**config.mk**
```make
export PLATFORM = ihp-sg13g2
export DESIGN_NAME = lc3b_control
export DESIGN_NICKNAME = d
export VERILOG_FILES = /design/src/rtl/lc3b_control.sv
export SDC_FILE = /design/constraint.sdc
export NUM_CORES = 1
export LEC_CHECK = 0
export ABC_AREA = 1
export BUFFER_PORTS_ARGS = -buffer_cell sg13g2_buf_4
export CAP_MARGIN = 30
export CELL_PAD_IN_SITES_DETAIL_PLACEMENT = 0
export CELL_PAD_IN_SITES_GLOBAL_PLACEMENT = 2
export CORE_AREA = 18 18 81 84
export DETAILED_ROUTE_END_ITERATION = 10
export DIE_AREA = 0 0 99 102
export GPL_TIMING_DRIVEN = 0
export PLACE_DENSITY_LB_ADDON = 0.08
export SLEW_MARGIN = 0
export SYNTH_ARGS = -nofsm -noshare
export SYNTH_HDL_FRONTEND = slang
export SYNTH_SLANG_ARGS = --single-unit
```
**constraint.sdc**
```tcl
create_clock -name clk -period 1.3 [get_ports clk]
set_clock_uncertainty 0.2 [all_clocks]
set_input_delay 0.26 -clock clk [delete_from_list [all_inputs] [get_ports clk]]
set_output_delay 0.26 -clock clk [all_outputs]
set_load 0.005 [all_outputs]
```
**src/rtl/lc3b_control.sv**
```systemverilog
// Multicycle Moore control FSM for the LC-3b datapath (ADD, AND, NOT, LDR, STR, BR).
// Every strobe decodes from the state register; only instr_done also looks at inputs, in STR2 and BR.
module lc3b_control (
  input  logic       clk,
  input  logic       reset,
  input  logic [3:0] opcode,
  input  logic       branch_enable,
  input  logic       mem_resp,
  output logic       load_pc,
  output logic       pcmux_sel,
  output logic       storemux_sel,
  output logic       load_ir,
  output logic       load_regfile,
  output logic       load_mar,
  output logic       load_mdr,
  output logic       load_cc,
  output logic       marmux_sel,
  output logic       mdrmux_sel,
  output logic       alumux_sel,
  output logic       regfilemux_sel,
  output logic [1:0] aluop,
  output logic       mem_read,
  output logic       mem_write,
  output logic       instr_done
);

  typedef enum logic [3:0] {
    S_FETCH1    = 4'd0,
    S_FETCH2    = 4'd1,
    S_FETCH3    = 4'd2,
    S_DECODE    = 4'd3,
    S_ADD       = 4'd4,
    S_AND       = 4'd5,
    S_NOT       = 4'd6,
    S_CALC_ADDR = 4'd7,
    S_LDR1      = 4'd8,
    S_LDR2      = 4'd9,
    S_STR1      = 4'd10,
    S_STR2      = 4'd11,
    S_BR        = 4'd12,
    S_BR_TAKEN  = 4'd13
  } state_t;

  state_t state_q, state_d;

  always_ff @(posedge clk) begin
    if (reset) state_q <= S_FETCH1;
    else       state_q <= state_d;
  end

  always_comb begin
    state_d        = S_FETCH1;
    load_pc        = 1'b0;
    pcmux_sel      = 1'b0;
    storemux_sel   = 1'b0;
    load_ir        = 1'b0;
    load_regfile   = 1'b0;
    load_mar       = 1'b0;
    load_mdr       = 1'b0;
    load_cc        = 1'b0;
    marmux_sel     = 1'b0;
    mdrmux_sel     = 1'b0;
    alumux_sel     = 1'b0;
    regfilemux_sel = 1'b0;
    aluop          = 2'b00;
    mem_read       = 1'b0;
    mem_write      = 1'b0;
    instr_done     = 1'b0;

    case (state_q)
      S_FETCH1: begin
        load_mar   = 1'b1;
        marmux_sel = 1'b1;
        load_pc    = 1'b1;
        state_d    = S_FETCH2;
      end
      S_FETCH2: begin
        mem_read   = 1'b1;
        mdrmux_sel = 1'b1;
        load_mdr   = 1'b1;
        state_d    = mem_resp ? S_FETCH3 : S_FETCH2;
      end
      S_FETCH3: begin
        load_ir = 1'b1;
        state_d = S_DECODE;
      end
      S_DECODE: begin
        // Unsupported opcodes fall back to FETCH1 silently as NOPs.
        case (opcode)
          4'b0001:         state_d = S_ADD;
          4'b0101:         state_d = S_AND;
          4'b1001:         state_d = S_NOT;
          4'b0110, 4'b0111: state_d = S_CALC_ADDR;
          4'b0000:         state_d = S_BR;
          default:         state_d = S_FETCH1;
        endcase
      end
      S_ADD, S_AND, S_NOT: begin
        load_regfile = 1'b1;
        load_cc      = 1'b1;
        instr_done   = 1'b1;
        aluop        = (state_q == S_ADD) ? 2'b00 :
                       (state_q == S_AND) ? 2'b01 : 2'b10;
        state_d      = S_FETCH1;
      end
      S_CALC_ADDR: begin
        alumux_sel = 1'b1;
        load_mar   = 1'b1;
        state_d    = (opcode == 4'b0110) ? S_LDR1 : S_STR1;
      end
      S_LDR1: begin
        mem_read   = 1'b1;
        mdrmux_sel = 1'b1;
        load_mdr   = 1'b1;
        state_d    = mem_resp ? S_LDR2 : S_LDR1;
      end
      S_LDR2: begin
        load_regfile   = 1'b1;
        regfilemux_sel = 1'b1;
        load_cc        = 1'b1;
        instr_done     = 1'b1;
        state_d        = S_FETCH1;
      end
      S_STR1: begin
        storemux_sel = 1'b1;
        aluop        = 2'b11;
        load_mdr     = 1'b1;
        state_d      = S_STR2;
      end
      S_STR2: begin
        mem_write  = 1'b1;
        instr_done = mem_resp;
        state_d    = mem_resp ? S_FETCH1 : S_STR2;
      end
      S_BR: begin
        instr_done = ~branch_enable;
        state_d    = branch_enable ? S_BR_TAKEN : S_FETCH1;
      end
      S_BR_TAKEN: begin
        load_pc    = 1'b1;
        pcmux_sel  = 1'b1;
        instr_done = 1'b1;
        state_d    = S_FETCH1;
      end
      default: state_d = S_FETCH1;
    endcase
  end

endmodule
```
**ihp-sg13g2_excerpts/config.mk**
```make
# Some lines of ihp-sg13g2/config.mk
# The design's config.mk overrides what is set with ?=.
export DONT_USE_CELLS += \
sg13g2_lgcp_1 \
sg13g2_sighold \
sg13g2_slgcp_1 \
sg13g2_dfrbp_2
export MIN_ROUTING_LAYER    ?= Metal2
export MAX_ROUTING_LAYER    ?= Metal5
```
**ihp-sg13g2_excerpts/tech.lef**
```lef
# Some lines of ihp-sg13g2/lef/sg13g2_tech.lef
LAYER Metal2
  TYPE ROUTING ;
  DIRECTION VERTICAL ;
  PITCH 0.48 ;
  WIDTH 0.20 ;
END Metal2
LAYER Metal3
  TYPE ROUTING ;
  DIRECTION HORIZONTAL ;
  PITCH 0.42 ;
  WIDTH 0.20 ;
END Metal3
LAYER Metal4
  TYPE ROUTING ;
  DIRECTION VERTICAL ;
  PITCH 0.48 ;
  WIDTH 0.20 ;
END Metal4
LAYER Metal5
  TYPE ROUTING ;
  DIRECTION HORIZONTAL ;
  PITCH 0.42 ;
  WIDTH 0.20 ;
END Metal5
# Some lines of ihp-sg13g2/lef/sg13g2_stdcell.lef
SITE CoreSite
  CLASS CORE ;
  SIZE 0.48 BY 3.78 ;
END CoreSite
```
**ihp-sg13g2_excerpts/setRC.tcl**
```tcl
# Some lines of ihp-sg13g2/setRC.tcl
# kohm/um and pF/um, for estimates until the routed wires are extracted.
set_layer_rc -layer Metal2 -resistance 2.53519E-03 -capacitance 1.69121E-04
set_layer_rc -layer Metal3 -resistance 1.54329E-03 -capacitance 1.82832E-04
set_layer_rc -layer Metal4 -resistance 6.31424E-04 -capacitance 1.66454E-04
set_layer_rc -layer Metal5 -resistance 6.84051E-04 -capacitance 8.57431E-05
set_wire_rc -signal -resistance 2.07259E-03 -capacitance 1.73072E-04
set_wire_rc -clock -resistance 2.48603E-03 -capacitance 1.44812E-04
```
**ihp-sg13g2_excerpts/cells.lib**
```liberty
/* An excerpt, not the whole library; the values are those that the flow read. Cells: for some kinds
   of gate, the type with the most total area after synthesis of the first run. Some cells of the
   worst setup path after layout of the first run are included. Some of that path's arcs have their
   delay table, with only the index points near the path's slews and loads. Further tables are
   examples, with their first few index points only. Other cells, attributes and tables are omitted.
   */
/* ihp-sg13g2/lib/sg13g2_stdcell_typ_1p20V_25C.lib */
library (sg13g2_stdcell_typ_1p20V_25C) {
  delay_model : table_lookup;
  capacitive_load_unit (1,pf);
  leakage_power_unit : "1pW";
  time_unit : "1ns";
  voltage_unit : "1V";
  nom_temperature : 25;
  nom_voltage : 1.2;
  operating_conditions (sg13g2_stdcell_typ_1p20V_25C) {
    process : 1;
    temperature : 25;
    voltage : 1.2;
  }
  power_lut_template (POWER_7x7ds1) {
    variable_1 : input_transition_time;
    variable_2 : total_output_net_capacitance;
  }
  lu_table_template (TIMING_DELAY_7x7ds1) {
    variable_1 : input_net_transition;
    variable_2 : total_output_net_capacitance;
  }
  power_lut_template (passive_POWER_7x1ds1) {
    variable_1 : input_transition_time;
  }
  cell (sg13g2_buf_2) {
    area : 9.072;
    pin (X) {
      direction : "output";
      function : "A";
      timing () {
        related_pin : "A";
        timing_sense : positive_unate;
        timing_type : combinational;
        cell_fall (TIMING_DELAY_7x7ds1) {
          index_1 ("0.0186, 0.0966");
          index_2 ("0.001, 0.0468");
          values ( \
            "0.0610477, 0.122568", \
            "0.0973287, 0.160149" \
          );
        }
      }
    }
    pin (A) {
      direction : "input";
      capacitance : 0.00261926;
      rise_capacitance : 0.002663;
      fall_capacitance : 0.00257552;
    }
  }
  cell (sg13g2_buf_4) {
    area : 14.5152;
    pin (X) {
      direction : "output";
      function : "A";
      timing () {
        related_pin : "A";
        timing_sense : positive_unate;
        timing_type : combinational;
        cell_rise (TIMING_DELAY_7x7ds1) {
          index_1 ("0.0186, 0.0966");
          index_2 ("0.001, 0.0936, 0.156");
          values ( \
            "0.0708627, 0.146472, 0.190494", \
            "0.112562, 0.189354, 0.233147" \
          );
        }
      }
    }
    pin (A) {
      direction : "input";
      capacitance : 0.00370215;
      rise_capacitance : 0.0038592;
      fall_capacitance : 0.00354511;
    }
  }
  cell (sg13g2_buf_8) {
    area : 23.5872;
    pin (X) {
      direction : "output";
      function : "A";
      timing () {
        related_pin : "A";
        timing_sense : positive_unate;
        timing_type : combinational;
        cell_rise (TIMING_DELAY_7x7ds1) {
          index_1 ("0.0186, 0.0966");
          index_2 ("0.001, 0.1872, 0.312");
          values ( \
            "0.0558704, 0.128711, 0.172578", \
            "0.0936785, 0.167695, 0.211413" \
          );
        }
      }
    }
    pin (A) {
      direction : "input";
      capacitance : 0.00856578;
      rise_capacitance : 0.00870885;
      fall_capacitance : 0.00842272;
    }
  }
  cell (sg13g2_dfrbpq_1) {
    area : 48.9888;
    cell_leakage_power : 510.516;
    pin (Q) {
      direction : "output";
      function : "IQ";
    }
    pin (CLK) {
      direction : "input";
      capacitance : 0.00276968;
      rise_capacitance : 0.00296935;
      fall_capacitance : 0.00253673;
      internal_power () {
        rise_power (passive_POWER_7x1ds1) {
          index_1 ("0.0186, 0.0966");
          values ( \
            "0.0110468, 0.0106605" \
          );
        }
      }
    }
    pin (D) {
      direction : "input";
      capacitance : 0.00141962;
      rise_capacitance : 0.00140953;
      fall_capacitance : 0.00142972;
    }
    pin (RESET_B) {
      direction : "input";
      capacitance : 0.00508666;
      rise_capacitance : 0.00509659;
      fall_capacitance : 0.00507838;
    }
    ff (IQ,IQN) {
      clear : "RESET_B'";
      clocked_on : "CLK";
      next_state : "D";
    }
  }
  cell (sg13g2_dfrbpq_2) {
    area : 50.8032;
    pin (Q) {
      direction : "output";
      function : "IQ";
      timing () {
        related_pin : "CLK";
        timing_sense : non_unate;
        timing_type : rising_edge;
        cell_rise (TIMING_DELAY_7x7ds1) {
          index_1 ("0.0186, 0.0966");
          index_2 ("0.001, 0.0468, 0.078");
          values ( \
            "0.167479, 0.239245, 0.282804", \
            "0.205028, 0.276785, 0.320311" \
          );
        }
      }
    }
    pin (CLK) {
      direction : "input";
      capacitance : 0.00277906;
      rise_capacitance : 0.00297907;
      fall_capacitance : 0.00254571;
    }
    pin (D) {
      direction : "input";
      capacitance : 0.00142328;
      rise_capacitance : 0.00141333;
      fall_capacitance : 0.00143324;
    }
    pin (RESET_B) {
      direction : "input";
      capacitance : 0.00513072;
      rise_capacitance : 0.00514108;
      fall_capacitance : 0.00512209;
    }
    ff (IQ,IQN) {
      clear : "RESET_B'";
      clocked_on : "CLK";
      next_state : "D";
    }
  }
  cell (sg13g2_nand2_1) {
    area : 7.2576;
    cell_leakage_power : 81.2456;
    pin (Y) {
      direction : "output";
      function : "!(A*B)";
    }
    pin (A) {
      direction : "input";
      capacitance : 0.00288593;
      rise_capacitance : 0.00292764;
      fall_capacitance : 0.00284422;
    }
    pin (B) {
      direction : "input";
      capacitance : 0.00297812;
      rise_capacitance : 0.00309603;
      fall_capacitance : 0.0028602;
    }
  }
  cell (sg13g2_nand2_2) {
    area : 10.8864;
    pin (Y) {
      direction : "output";
      function : "!(A*B)";
      timing () {
        related_pin : "A";
        timing_sense : negative_unate;
        timing_type : combinational;
        cell_fall (TIMING_DELAY_7x7ds1) {
          index_1 ("0.0186, 0.0966");
          index_2 ("0.001, 0.0468");
          values ( \
            "0.027759, 0.128487", \
            "0.0486642, 0.169885" \
          );
        }
      }
    }
    pin (A) {
      direction : "input";
      capacitance : 0.00559162;
      rise_capacitance : 0.00568422;
      fall_capacitance : 0.00549903;
    }
    pin (B) {
      direction : "input";
      capacitance : 0.00571313;
      rise_capacitance : 0.00595231;
      fall_capacitance : 0.00547395;
    }
  }
  cell (sg13g2_nor2_1) {
    area : 7.2576;
    cell_leakage_power : 82.9235;
    pin (Y) {
      direction : "output";
      function : "!(A+B)";
      internal_power () {
        related_pin : "B";
        rise_power (POWER_7x7ds1) {
          index_1 ("0.0186, 0.0966, 0.174");
          index_2 ("0.001, 0.0234");
          values ( \
            "0.00214703, 0.00254861", \
            "0.00206685, 0.00230515", \
            "0.00221496, 0.00228389" \
          );
        }
      }
    }
    pin (A) {
      direction : "input";
      capacitance : 0.00304068;
      rise_capacitance : 0.00301218;
      fall_capacitance : 0.00306918;
    }
    pin (B) {
      direction : "input";
      capacitance : 0.00291906;
      rise_capacitance : 0.00299277;
      fall_capacitance : 0.00284534;
    }
  }
  cell (sg13g2_o21ai_1) {
    area : 9.072;
    pin (Y) {
      direction : "output";
      function : "!((A1+A2)*B1)";
      timing () {
        related_pin : "A2";
        timing_sense : negative_unate;
        timing_type : combinational;
        cell_rise (TIMING_DELAY_7x7ds1) {
          index_1 ("0.0186, 0.0966");
          index_2 ("0.001, 0.0234, 0.039");
          values ( \
            "0.0584838, 0.216364, 0.323736", \
            "0.0878974, 0.251992, 0.359716" \
          );
        }
      }
    }
    pin (A1) {
      direction : "input";
      capacitance : 0.00337155;
      rise_capacitance : 0.00346418;
      fall_capacitance : 0.00327892;
    }
    pin (A2) {
      direction : "input";
      capacitance : 0.0033406;
      rise_capacitance : 0.00352754;
      fall_capacitance : 0.00315366;
    }
    pin (B1) {
      direction : "input";
      capacitance : 0.00320963;
      rise_capacitance : 0.00329962;
      fall_capacitance : 0.00311964;
    }
  }
}
```
; ---- Word level (Yosys, flattened, before mapping)
; Cells that the tools add are included.
[totals]
ff_bits = 4
inputBits = 8
out_inout_bits = 17
wordCells = 53
[op_classes]
eq_ne = 18
n_mux = 23
bitwise_logic = 1
reduce_logical = 10
[op_table]
columns = operator, count
row1 = $pmux 4 s9, 1
row2 = $eq 4x3->1 const B, 7
row3 = $eq 4x4->1 const B, 7
row4 = $pmux 4 s5, 1
row5 = $mux 1, 13
row6 = $eq 4x1->1 const B, 2
row7 = $eq 4x2->1 const B, 2
row8 = $logic_not 4->1, 2
row9 = $mux 2, 4
row10 = $mux 4, 2
row11 = $reduce_or 2->1, 4
row12 = $reduce_or 3->1, 2
row13 = $reduce_or 5->1, 1
row14 = $pmux 2 s2, 1
row15 = $reduce_or 4->1, 1
row16 = $pmux 1 s3, 1
row17 = $not 1->1, 1

; ---- Logic depth before layout (Yosys ltp)
; Gate-level depths: netlist of the first run.
[depth]
word_depth = 4
mapped_depth = 8
ltp_nobuf = 8

; ---- Worst setup path before layout of the first run
; OpenSTA, ideal clock, no wires.
[synth_timing]
path_kind = flip-flop to output port
start = reg state_q[3]
end = out load_regfile
arrival_ns = 0.670
path_slack_ns = 0.170
path_stages_with_launch = 7
n_path_buf = 1
cell_sequence = dfrbpq_1 -> inv_2 -> nand2_2 -> nand2_1 -> a21o_1 -> nor2_1 -> buf_1
[synth_via]
elab_chain_cells = 3
[synth_rtl]
columns = element, line_no
row1 = "start, declared", 44  ; state_t state_q, state_d;
row2 = "start signal, assigned", 48  ; else state_q <= state_d;
row3 = $eq 4x3->1 or $eq 4x4->1 (tied branches), --
row4 = $reduce_or 4->1 (no source line) (*), --
row5 = $mux 1 (*), --
row6 = "end, declared", 13  ; output logic load_regfile,
; Every way passes the cells marked *; elsewhere a longest branch is shown, timed or not.

; ---- Final worst setup path of the first run
[layout_timing]
start = reg state_q[3]
end = out load_mdr
[layout_via]
elab_chain_cells = 3
[layout_rtl]
columns = element, line_no
row1 = $eq 4x4->1 or $eq 4x1->1 (tied branches), 70  ; case (state_q)
row2 = $reduce_or 3->1 (no source line) (*), --
row3 = $mux 1 (*), 70
row4 = "end, declared", 15  ; output logic load_mdr,
; Marks and branches as above.

; ---- The excerpt's cells in the synthesized netlist of the first run
[synth_cells_by_type]
columns = cell, count, total_area_um2
row1 = dfrbpq_1, 4, 196.0
row2 = nor2_1, 21, 152.4
row3 = nand2_1, 16, 116.1
row4 = nand2_2, 5, 54.4
row5 = o21ai_1, 4, 36.3
row6 = other types (14), 46, 406.4
row7 = total, 96, 961.6

; ---- Slew, load and delay along the final worst setup path of the first run
; Extracted parasitics: loads include the wires, and delays are computed at the effective capacitance, not at the whole load.
[layout_launch]
path_kind = flip-flop to output port
launch_clock_arrival_ns = 0.1375
[layout_path_arcs]
columns = cell, arc, edge_in_out, wire_delay_in_ns, in_slew_ns, output_load_pF, cell_delay_ns, out_arrival_ns
row1 = dfrbpq_2, CLK->Q, rise->rise, 0.0000, 0.0298, 0.0279, 0.2147, 0.3522
row2 = buf_8, A->X, rise->rise, 0.0005, 0.0679, 0.0177, 0.0863, 0.4390
row3 = nand2_2, A->Y, rise->fall, 0.0001, 0.0244, 0.0283, 0.0900, 0.5292
row4 = buf_2, A->X, fall->fall, 0.0004, 0.0931, 0.0091, 0.1068, 0.6363
row5 = o21ai_1, A2->Y, fall->rise, 0.0001, 0.0289, 0.0049, 0.0902, 0.7266
row6 = buf_4, A->X, rise->rise, 0.0000, 0.0866, 0.0083, 0.1133, 0.8399
[layout_capture]
arrival_ns = 0.8400
t_required_ns = 0.8400
path_slack_ns = 0.0000

==> results of run 1 <==
==> layer usage <==
layer	global-route usage [%]	share of wire (%)	up-vias
Metal5	0	0	-
Metal1	-	-	404
Metal4	0	1.0	0
Metal2	8.70	55	322
Metal3	6.02	44	6
==> Yosys cell counts <==
master	count	share of area [%]
a21o_1	1	1.3
inv_2	3	2.3
nand4_1	1	1.1
nor3_1	2	1.9
a21oi_2	1	1.5
nand3_1	11	10
nor2_1	21	16
buf_1	2	1.5
nand2_1	16	12
tiehi	1	0.75
nor2b_1	1	0.94
nor2b_2	1	1.3
nand2_2	5	5.7
inv_1	9	5.1
nand2b_1	3	2.8
inv_4	1	1.1
o21ai_1	4	3.8
nor2_2	9	10
dfrbpq_1	4	20
==> final timing paths <==
path                            startpoint    endpoint  slack (ps)  cells past startpoint
worst max-delay path            state_q[3]    load_mdr       0.009                      5
worst max register to register  state_q[3]  state_q[1]         150                      8
worst min register to register  state_q[1]  state_q[1]         310                      4
worst min-delay path                 reset  state_q[2]         130                      4
==> area by class of cell <==
cell class                      instances  area (um2)  share of cell area (%)
Timing Repair Buffer                   49         552                    34.5
Multi-Input combinational cell         76         695                    43.4
Tie cell                                4        29.0                    1.81
Clock buffer                            3        27.2                    1.70
Inverter                               13        87.1                    5.44
Sequential cell                         4         203                    12.7
Buffer                                  1        7.26                   0.454
==> report_power, final <==
| group | switching [W] | internal (W) |
|---|---|---|
| logic | 0.0000553 | 0.0000578 |
| clock network | 0.0000310 | 0.0000450 |
| registers | 0.00000578 | 0.000175 |
| total | 0.0000920 | 0.000278 |
==> what timing repair did <==
action,CTS,global route
setup buffers,15,10
endpoints found under the setup margin,11,11
pin swaps,9,5
gates resized for setup,9,8
==> critical path: cells and delay by family (launching register included) <==
kind / cells / cell delay [ps]
buf+inv: 3 / 310
flops: 1 / 210
simple gates: 1 / 90
compound gates: 1 / 90
==> cell families (layout without fill, tap and decap cells) <==
group                  count (synthesis)  in the layout
flip-flops                             4              4
AND/OR/NAND/NOR                       70             70
other                                  1              4
buffers and inverters                 15             66
AO/OA/AOI/OAI                          6              6
==> layout by cell type, fill, tap and decap left out, types with 6 or more instances in the layout <==
cell type and instances:
buf_2 6, buf_1 22, nand3_1 11, buf_4 24, nand2_1 13, nor2_1 17
nor2_2 13, nand2_2 8, inv_1 8
==> per-stage QoR <==
stage          power (W)  hold slack, ps
5_1_grt         0.000392             131
4_1_cts         0.000367             131
6_report        0.000370             133
2_1_floorplan   0.000228             181
3_5_place_dp    0.000287             277
3_3_place_gp    0.000287             276
==> flow_metrics.env, run 1 <==
export IMPL_status="completed"
export IMPL_syn_avg_cell_area_um2=10.0
export IMPL_placed_cells=123
export IMPL_row_count=17
export IMPL_power_density_nw_per_um2=231
export IMPL_critical_path_class="reg -> out"
export IMPL_cts_hold_buf=0
export IMPL_cts_tree="built"
export IMPL_drive_gt1_share_pct=42.7
export IMPL_min_period_over_period_pct=100
export IMPL_stdcell_count=150
export IMPL_synth_compound_area_share_pct=6.60
export IMPL_crit_arrival_ps=840
export IMPL_initial_core_util_pct=24.0
export IMPL_vias=732
export IMPL_hold_viol_final=0
export IMPL_cts_root_buffer="buf_2"
export IMPL_ctsHtreeMaxLevel=1
export IMPL_nWellTaps=0
export IMPL_wire_per_inst_um=18.2
export IMPL_gp_congestion=0.444
export IMPL_top_register="state_q"
export IMPL_routed_via_density=4.88
export IMPL_totalWireLength_um=2730
export IMPL_placed_cell_area_um2=1330
export IMPL_grt_pass1_vias=734
export IMPL_synth_simple_area_share_pct=62.3
export IMPL_gr_total_overflow=0
export IMPL_fin_setup_tns_ps=0
export IMPL_drtIter0Drc=49
export IMPL_vdd_drop_max_v=0.00207
export IMPL_antenna_found_initial=0
export IMPL_max_freq_ghz=0.769
export IMPL_insertedDiodeCount=0
export IMPL_slew_headroom_pct=94.3
export IMPL_cp_cell_sequence="buf_8, nand2_2, buf_2, o21ai_1, buf_4"
export IMPL_grt_setup_unrepaired="yes"
export IMPL_worstPathMaxFanout=5
export IMPL_metal4_length_um=28
export IMPL_setup_violations=0
export IMPL_io_pins=25
export IMPL_drc=0
export IMPL_dr_wl_metal3_um=1210
export IMPL_clockBufferDepth=2
export IMPL_portBuffers=24
export IMPL_cp_end_kind="output pin"
export IMPL_area_growth_pct=66.4
export IMPL_synth_mux_area_share_pct=0
export IMPL_p_leak_nw=155
export IMPL_drv_fanout=0
export IMPL_synth_cells=96
export IMPL_first_pass_iters=4
export IMPL_coreArea_um2=4010
export IMPL_clock_latency_ps=140
export IMPL_synth_warning_count=1
export IMPL_synth_cell_types=19
export IMPL_die_w_um=99
export IMPL_synth_xor_area_share_pct=0
export IMPL_die_area_um2=10100
export IMPL_cts_inserted_buffers=3
export IMPL_grt_max_degree=6
export IMPL_dpl_hpwl_um=2180
export IMPL_netlist_area_um2=962
export IMPL_slowest_delay_ps=210
export IMPL_die_h_um=102
export IMPL_wirelength_metal2_um=1490
export IMPL_grt_pass1_wl_um=4010
export IMPL_ys_ff_latch=4
export IMPL_worstHoldPathType="in -> reg"
export IMPL_cts_sinks=4
export IMPL_post_place_ws_ps=-16.8
export IMPL_required_ps=840
export IMPL_postRouteAntennaNets=0
export IMPL_maxCapViolCount=0
export IMPL_finalWorstSetupSlack_ps=0.00933
export IMPL_fill_cells=292
export IMPL_clkTransAtPathRegs_ps=30
export IMPL_synth_comb_area_leader="simple AND/OR/NAND/NOR gates"
export IMPL_yosysSeqAreaShare_pct=20.4
export IMPL_largest_reg_flops=4
export IMPL_critPathSlowestCell="dfrbpq_2"
export IMPL_slew_violations=0
export IMPL_reg_top3="state_q x4"
export IMPL_finalCoreUtilization_pct=39.9
export IMPL_fin_nets=160
export IMPL_tightestPinTransition_ps=143
export IMPL_fin_area_um2=1600
export IMPL_startpoint_type="flop"
export IMPL_grt_usage_pct=3.62
export IMPL_min_period_ps=1300
(Power assumes the default switching activity.)
==> run 2: changes to the inputs <==
--- a/config.mk
+++ b/config.mk
@@ -5,7 +5,6 @@
 export SDC_FILE = /design/constraint.sdc
 export NUM_CORES = 1
 export LEC_CHECK = 0
-export ABC_AREA = 1
 export BUFFER_PORTS_ARGS = -buffer_cell sg13g2_buf_4
 export CAP_MARGIN = 30
 export CELL_PAD_IN_SITES_DETAIL_PLACEMENT = 0
@@ -14,7 +13,7 @@
 export DETAILED_ROUTE_END_ITERATION = 10
 export DIE_AREA = 0 0 99 102
 export GPL_TIMING_DRIVEN = 0
-export PLACE_DENSITY_LB_ADDON = 0.08
+export PLACE_DENSITY_LB_ADDON = 0.15
 export SLEW_MARGIN = 0
 export SYNTH_ARGS = -nofsm -noshare
 export SYNTH_HDL_FRONTEND = slang
==> run 2 against run 1 <==
  * The run now ends with negative setup slack unresolved
  * Count of clock-buffer cells in the layout did not move
  * Synthesized area grew 4.0%
  * Routed wire length rose by 11%
  * Hold slack got worse by 5.2 ps
  * Non-clock buffer count rose by 11
  * Utilization increased by 6.8 points
  * Clock power grew 5.0%
  * Fmax fell by 2.9%
  * Setup slack worse by 39 ps
  * Largest cell class is now non-clock buffers
==> flow_metrics.env, run 2 <==
export IMPL_area_growth_pct=87.5
export IMPL_totalWireLength_um=3030
export IMPL_maxCapViolCount=0
export IMPL_final_common_cell="buf_1"
export IMPL_synth_area_leader_cell="dfrbpq_1"
export IMPL_clkTransAtPathRegs_ps=30
export IMPL_ff2ff_path_depth=8
export IMPL_gr_total_overflow=0
export IMPL_min_period_ps=1340
export IMPL_synth_simple_area_share_pct=39.8
export IMPL_wire_per_inst_um=20.6
export IMPL_row_count=17
export IMPL_routed_via_density=5.05
export IMPL_die_h_um=102
export IMPL_grt_setup_unrepaired="yes"
export IMPL_synth_mux_area_share_pct=1.82
export IMPL_final_cell_mix="buf_1, buf_4, buf_8, o21ai_1"
export IMPL_power_density_nw_per_um2=219
export IMPL_p_leak_nw=148
export IMPL_ys_ff_latch=4
export IMPL_synth_cell_types=26
export IMPL_top_layer="Metal4"
export IMPL_netlist_area_um2=1000
export IMPL_worstPathMaxFanout=5
export IMPL_drc=0
export IMPL_first_pass_iters=6
export IMPL_vdd_drop_max_v=0.00181
export IMPL_critical_path_class="reg -> out"
export IMPL_nWellTaps=0
export IMPL_die_area_um2=10100
export IMPL_gp_congestion=0.510
export IMPL_antenna_found_initial=0
export IMPL_syn_avg_cell_area_um2=11.5
export IMPL_placed_cell_area_um2=1400
export IMPL_clockBufferDepth=2
export IMPL_status="finished with violations"
export IMPL_worstHoldPathCells=3
export IMPL_cts_inserted_buffers=3
export IMPL_crit_arrival_ps=880
export IMPL_die_w_um=99
export IMPL_grt_max_degree=9
export IMPL_insertedDiodeCount=0
export IMPL_yosys_top_cells_count="o21ai_1, a21oi_1, nor2_1"
export IMPL_coreArea_um2=4010
export IMPL_synthTopCellsByArea="dfrbpq_1, o21ai_1, a21oi_1"
export IMPL_grt_pass1_wl_um=4670
export IMPL_wirelength_metal2_um=1890
export IMPL_cts_tree="built"
export IMPL_max_freq_ghz=0.747
export IMPL_synth_warning_count=1
export IMPL_worstHoldPathType="in -> reg"
export IMPL_top_register="state_q"
export IMPL_dpl_hpwl_um=2130
export IMPL_fin_area_um2=1870
export IMPL_cts_sinks=4
export IMPL_finalCoreUtilization_pct=46.7
export IMPL_setup_violations=6
export IMPL_postRouteAntennaNets=0
export IMPL_cp_end_kind="output pin"
export IMPL_clock_latency_ps=140
export IMPL_synthFlopType="dfrbpq_1"
export IMPL_grt_pass1_vias=734
export IMPL_yosysSeqAreaShare_pct=19.6
export IMPL_required_ps=840
export IMPL_io_pins=25
export IMPL_cts_root_buffer="buf_2"
export IMPL_ctsHtreeMaxLevel=1
export IMPL_drtIter0Drc=69
export IMPL_synth_compound_area_share_pct=24.5
export IMPL_portBuffers=24
export IMPL_fin_setup_tns_ps=-114
export IMPL_synthMostInstantiatedCell="o21ai_1"
export IMPL_fin_nets=157
export IMPL_drv_fanout=0
export IMPL_finalWorstSetupSlack_ps=-38.9
export IMPL_synth_cells=87
export IMPL_synth_comb_area_leader="simple AND/OR/NAND/NOR gates"
export IMPL_startpoint_type="flop"
export IMPL_grt_usage_pct=4.09
export IMPL_dr_wl_metal3_um=1130
export IMPL_violations="negative setup slack"
export IMPL_hold_viol_final=0
export IMPL_min_period_over_period_pct=103
export IMPL_slew_headroom_pct=93.7
export IMPL_fill_cells=266
export IMPL_slew_violations=0
export IMPL_synth_xor_area_share_pct=0
export IMPL_metal4_length_um=5
export IMPL_reg_top3="state_q x4"
export IMPL_drive_gt1_share_pct=42.9
export IMPL_tightestPinTransition_ps=158
export IMPL_initial_core_util_pct=24.9
export IMPL_largest_reg_flops=4
export IMPL_vias=743
export IMPL_synth_top_area_share_pct=19.6
## run 2: cell count changes in the layout (fill, tap and decap cells not counted), sizes merged, moves of 7 or more
cell   before  now
nand3      11    1
a21oi       1    9
buf        53   64
nand2      21    6
inv        13    6
nor2       30   10
## run 2: per-stage QoR
stage | power (W) | setup slack (ps) | cells | hold slack [ps]
floorplan | 0.000237 | 181 | 90 | 168
global placement | 0.000293 | -55.6 | 114 | 253
detailed placement | 0.000293 | -87.9 | 118 | 254
CTS | 0.000392 | -72.8 | 132 | 120
global route | 0.000435 | -117 | 147 | 131
finish | 0.000410 | -38.9 | 147 | 128
## run 2: path summary, 6_finish.rpt
kind / startpoint / to / slack (ps)
worst max-delay path: state_q[2] / load_mar / -40
worst min-delay path: branch_enable / state_q[2] / 130
worst max register to register: state_q[2] / state_q[1] / 60
worst min register to register: state_q[2] / state_q[1] / 260
## run 2: power by group
| part | internal, W | switching [W] | total [W] |
|---|---|---|---|
| clock | 0.0000451 | 0.0000347 | 0.0000799 |
| combinational | 0.0000904 | 0.0000621 | 0.000152 |
| sequential | 0.000174 | 0.00000347 | 0.000178 |
## run 2: layout make-up
| cell class | instances | area (um2) | share of cell area, % |
|---|---|---|---|
| inverter | 6 | 41.7 | 2.23 |
| multi-input combinational | 69 | 722 | 38.5 |
| buffer | 5 | 111 | 5.91 |
| clock buffer | 3 | 27.2 | 1.45 |
| sequential | 4 | 203 | 10.8 |
| timing repair buffer | 56 | 740 | 39.5 |
| tie | 4 | 29.0 | 1.55 |
## run 2: layer usage
layer   vias to the layer above  GRT usage [%]
Metal5                        -              0
Metal4                        0              0
Metal3                        4           6.24
Metal2                      323           10.5
Metal1                      416              -
## run 2: cell families after synthesis
group / Yosys count
AO/OA/AOI/OAI: 25
multiplexers: 1
buffers and inverters: 13
flip-flops: 4
AND/OR/NAND/NOR: 43
other: 1
## run 2: what timing repair did
action	CTS	global route
pin swaps	6	7
setup endpoints to repair	17	16
setup buffers	13	16
gates resized for setup	31	20
cloned	0	0
hold buffers	0	0
hold endpoints to repair	0	0
## run 2: worst max-delay path, stage by stage (launching register included)
cell,delay (ps)
dfrbpq_2,230
buf_1,90
nand2b_1,80
buf_1,90
nor2_2,80
or2_1,90
buf_4,80
==> run 3: changes to the inputs <==
--- a/config.mk
+++ b/config.mk
@@ -7,7 +7,7 @@
 export LEC_CHECK = 0
 export BUFFER_PORTS_ARGS = -buffer_cell sg13g2_buf_4
 export CAP_MARGIN = 30
-export CELL_PAD_IN_SITES_DETAIL_PLACEMENT = 0
+export CELL_PAD_IN_SITES_DETAIL_PLACEMENT = 1
 export CELL_PAD_IN_SITES_GLOBAL_PLACEMENT = 2
 export CORE_AREA = 18 18 81 84
 export DETAILED_ROUTE_END_ITERATION = 10
@@ -18,3 +18,4 @@
 export SYNTH_ARGS = -nofsm -noshare
 export SYNTH_HDL_FRONTEND = slang
 export SYNTH_SLANG_ARGS = --single-unit
+export TNS_END_PERCENT = 30
==> run 3 against run 2 <==
  * Hold slack improved by 6.4 ps
  * The flow still finishes with violations (negative setup slack)
  * Fmax shrank 2.5%
  * Sequential share of layout area rose by 0.74 points
  * Count of clock-buffer cells in the layout did not move
  * Final area decreased by 7.3%
  * Routed wire length is 3.3% higher
  * Via count shrank 0.94%
  * First-iteration DRC count decreased by 23%
  * Cell count shrank 6.8%
  * Non-clock buffer count decreased by 10
  * Combinational power barely moved
  * Sequential cell count unchanged
==> flow_metrics.env, run 3 (same netlist as run 2, synthesis figures left out) <==
export IMPL_cp_end_kind="output pin"
export IMPL_power_density_nw_per_um2=233
export IMPL_clkTransAtPathRegs_ps=30
export IMPL_clock_latency_ps=130
export IMPL_largest_reg_flops=4
export IMPL_hold_viol_final=0
export IMPL_gp_congestion=0.510
export IMPL_cts_sinks=4
export IMPL_maxCapViolCount=0
export IMPL_crit_arrival_ps=910
export IMPL_routed_via_density=5.37
export IMPL_io_pins=25
export IMPL_top_register="state_q"
export IMPL_tightestPinTransition_ps=148
export IMPL_portBuffers=24
export IMPL_clockBufferDepth=2
export IMPL_area_growth_pct=73.9
export IMPL_drive_gt1_share_pct=45.3
export IMPL_grt_max_degree=9
export IMPL_startpoint_type="flop"
export IMPL_drtIter0Drc=53
export IMPL_totalWireLength_um=3130
export IMPL_drv_fanout=0
export IMPL_cts_hold_buf=0
export IMPL_vias=736
export IMPL_insertedDiodeCount=0
export IMPL_antenna_found_initial=0
export IMPL_coreArea_um2=4010
export IMPL_cts_tree="built"
export IMPL_dpl_hpwl_um=2290
export IMPL_row_count=17
export IMPL_r2r_start="state_q[1]"
export IMPL_max_freq_ghz=0.728
export IMPL_postRouteAntennaNets=0
export IMPL_fill_cells=309
export IMPL_min_period_over_period_pct=106
export IMPL_status="finished with violations"
export IMPL_vdd_drop_max_v=0.00131
export IMPL_gr_total_overflow=0
export IMPL_initial_core_util_pct=24.9
export IMPL_fin_nets=147
export IMPL_slew_violations=0
export IMPL_wire_per_inst_um=22.8
export IMPL_p_leak_nw=143
export IMPL_grt_pass1_vias=796
export IMPL_fin_area_um2=1740
export IMPL_nWellTaps=0
export IMPL_post_place_ws_ps=-111
export IMPL_crit_start="state_q[3]"
export IMPL_cts_root_buffer="buf_2"
export IMPL_final_cell_mix="buf_4, buf_1, o21ai_1"
export IMPL_die_h_um=102
export IMPL_ctsHtreeMaxLevel=1
export IMPL_die_w_um=99
export IMPL_worstHoldStart="branch_enable"
export IMPL_die_area_um2=10100
export IMPL_critical_path_class="reg -> out"
export IMPL_setup_violations=6
export IMPL_placed_cell_area_um2=1400
export IMPL_worstHoldPathType="in -> reg"
export IMPL_final_common_cell="buf_4"
export IMPL_grt_setup_unrepaired="yes"
export IMPL_min_period_ps=1370
export IMPL_worstPathMaxFanout=8
export IMPL_violations="negative setup slack"
export IMPL_grt_usage_pct=4.23
export IMPL_first_pass_iters=4
export IMPL_cts_inserted_buffers=3
export IMPL_slew_headroom_pct=94.1
export IMPL_grt_pass1_wl_um=4910
export IMPL_reg_top3="state_q x4"
export IMPL_required_ps=840
export IMPL_drc=0
export IMPL_finalWorstSetupSlack_ps=-73.0
==> run 3: critical path, cell delays in order (launching register included) <==
cell      delay [ps]
dfrbpq_1         180
buf_8             90
buf_8             80
buf_16            70
or2_1            100
o21ai_1           40
a22oi_1           90
inv_1             40
buf_4             80
==> run 3: final cells by class <==
type | count | area [um2] | share of cell area (%)
plain buffers | 4 | 65.3 | 3.76
clock buffers | 3 | 27.2 | 1.57
inverters | 6 | 38.1 | 2.19
multi-input cells | 69 | 720 | 41.4
flip-flops and latches | 4 | 201 | 11.6
tie cells | 4 | 29.0 | 1.67
repair buffers | 47 | 657 | 37.8
==> run 3: per-layer routing <==
metal	vias to the layer above	global-route usage, %	wire, um
Metal4	0	0	15
Metal1	394	-	-
Metal5	-	0	0
Metal2	334	11.4	1930
Metal3	8	6.06	1180
==> run 3: power breakdown <==
part / internal (W) / switching [W] / total [W]
clock: 0.0000450 / 0.0000305 / 0.0000756
sequential: 0.000174 / 0.00000340 / 0.000177
combinational: 0.0000874 / 0.0000637 / 0.000151
==> run 3: worst paths after layout <==
path / endpoint / slack [ps] / cells past startpoint
worst min-delay path: state_q[2] / 130 / 3
worst min register to register: state_q[1] / 260 / 3
worst max register to register: state_q[1] / -40 / 10
worst max-delay path: instr_done / -70 / 8
==> run 3: repair_timing <==
| item | CTS | global route |
|---|---|---|
| resized for setup | 28 | 12 |
| setup buffers | 13 | 6 |
| setup endpoints to repair | 17 | 15 |
| pin swaps | 11 | 8 |
==> run 3: metrics by stage <==
stage | util, % | std cells | TNS (ps) | hold WS, ps | total power (W)
2_1_floorplan | - | 90 | 0 | 168 | 0.000237
3_3_place_gp | 34.2 | 114 | -55.6 | 253 | 0.000293
3_5_place_dp | 34.9 | 118 | -624 | 256 | 0.000295
4_1_cts | 40.9 | 131 | -247 | 129 | 0.000392
5_1_grt | 43.3 | 137 | -848 | 163 | 0.000428
6_report | 43.3 | 137 | -207 | 134 | 0.000404
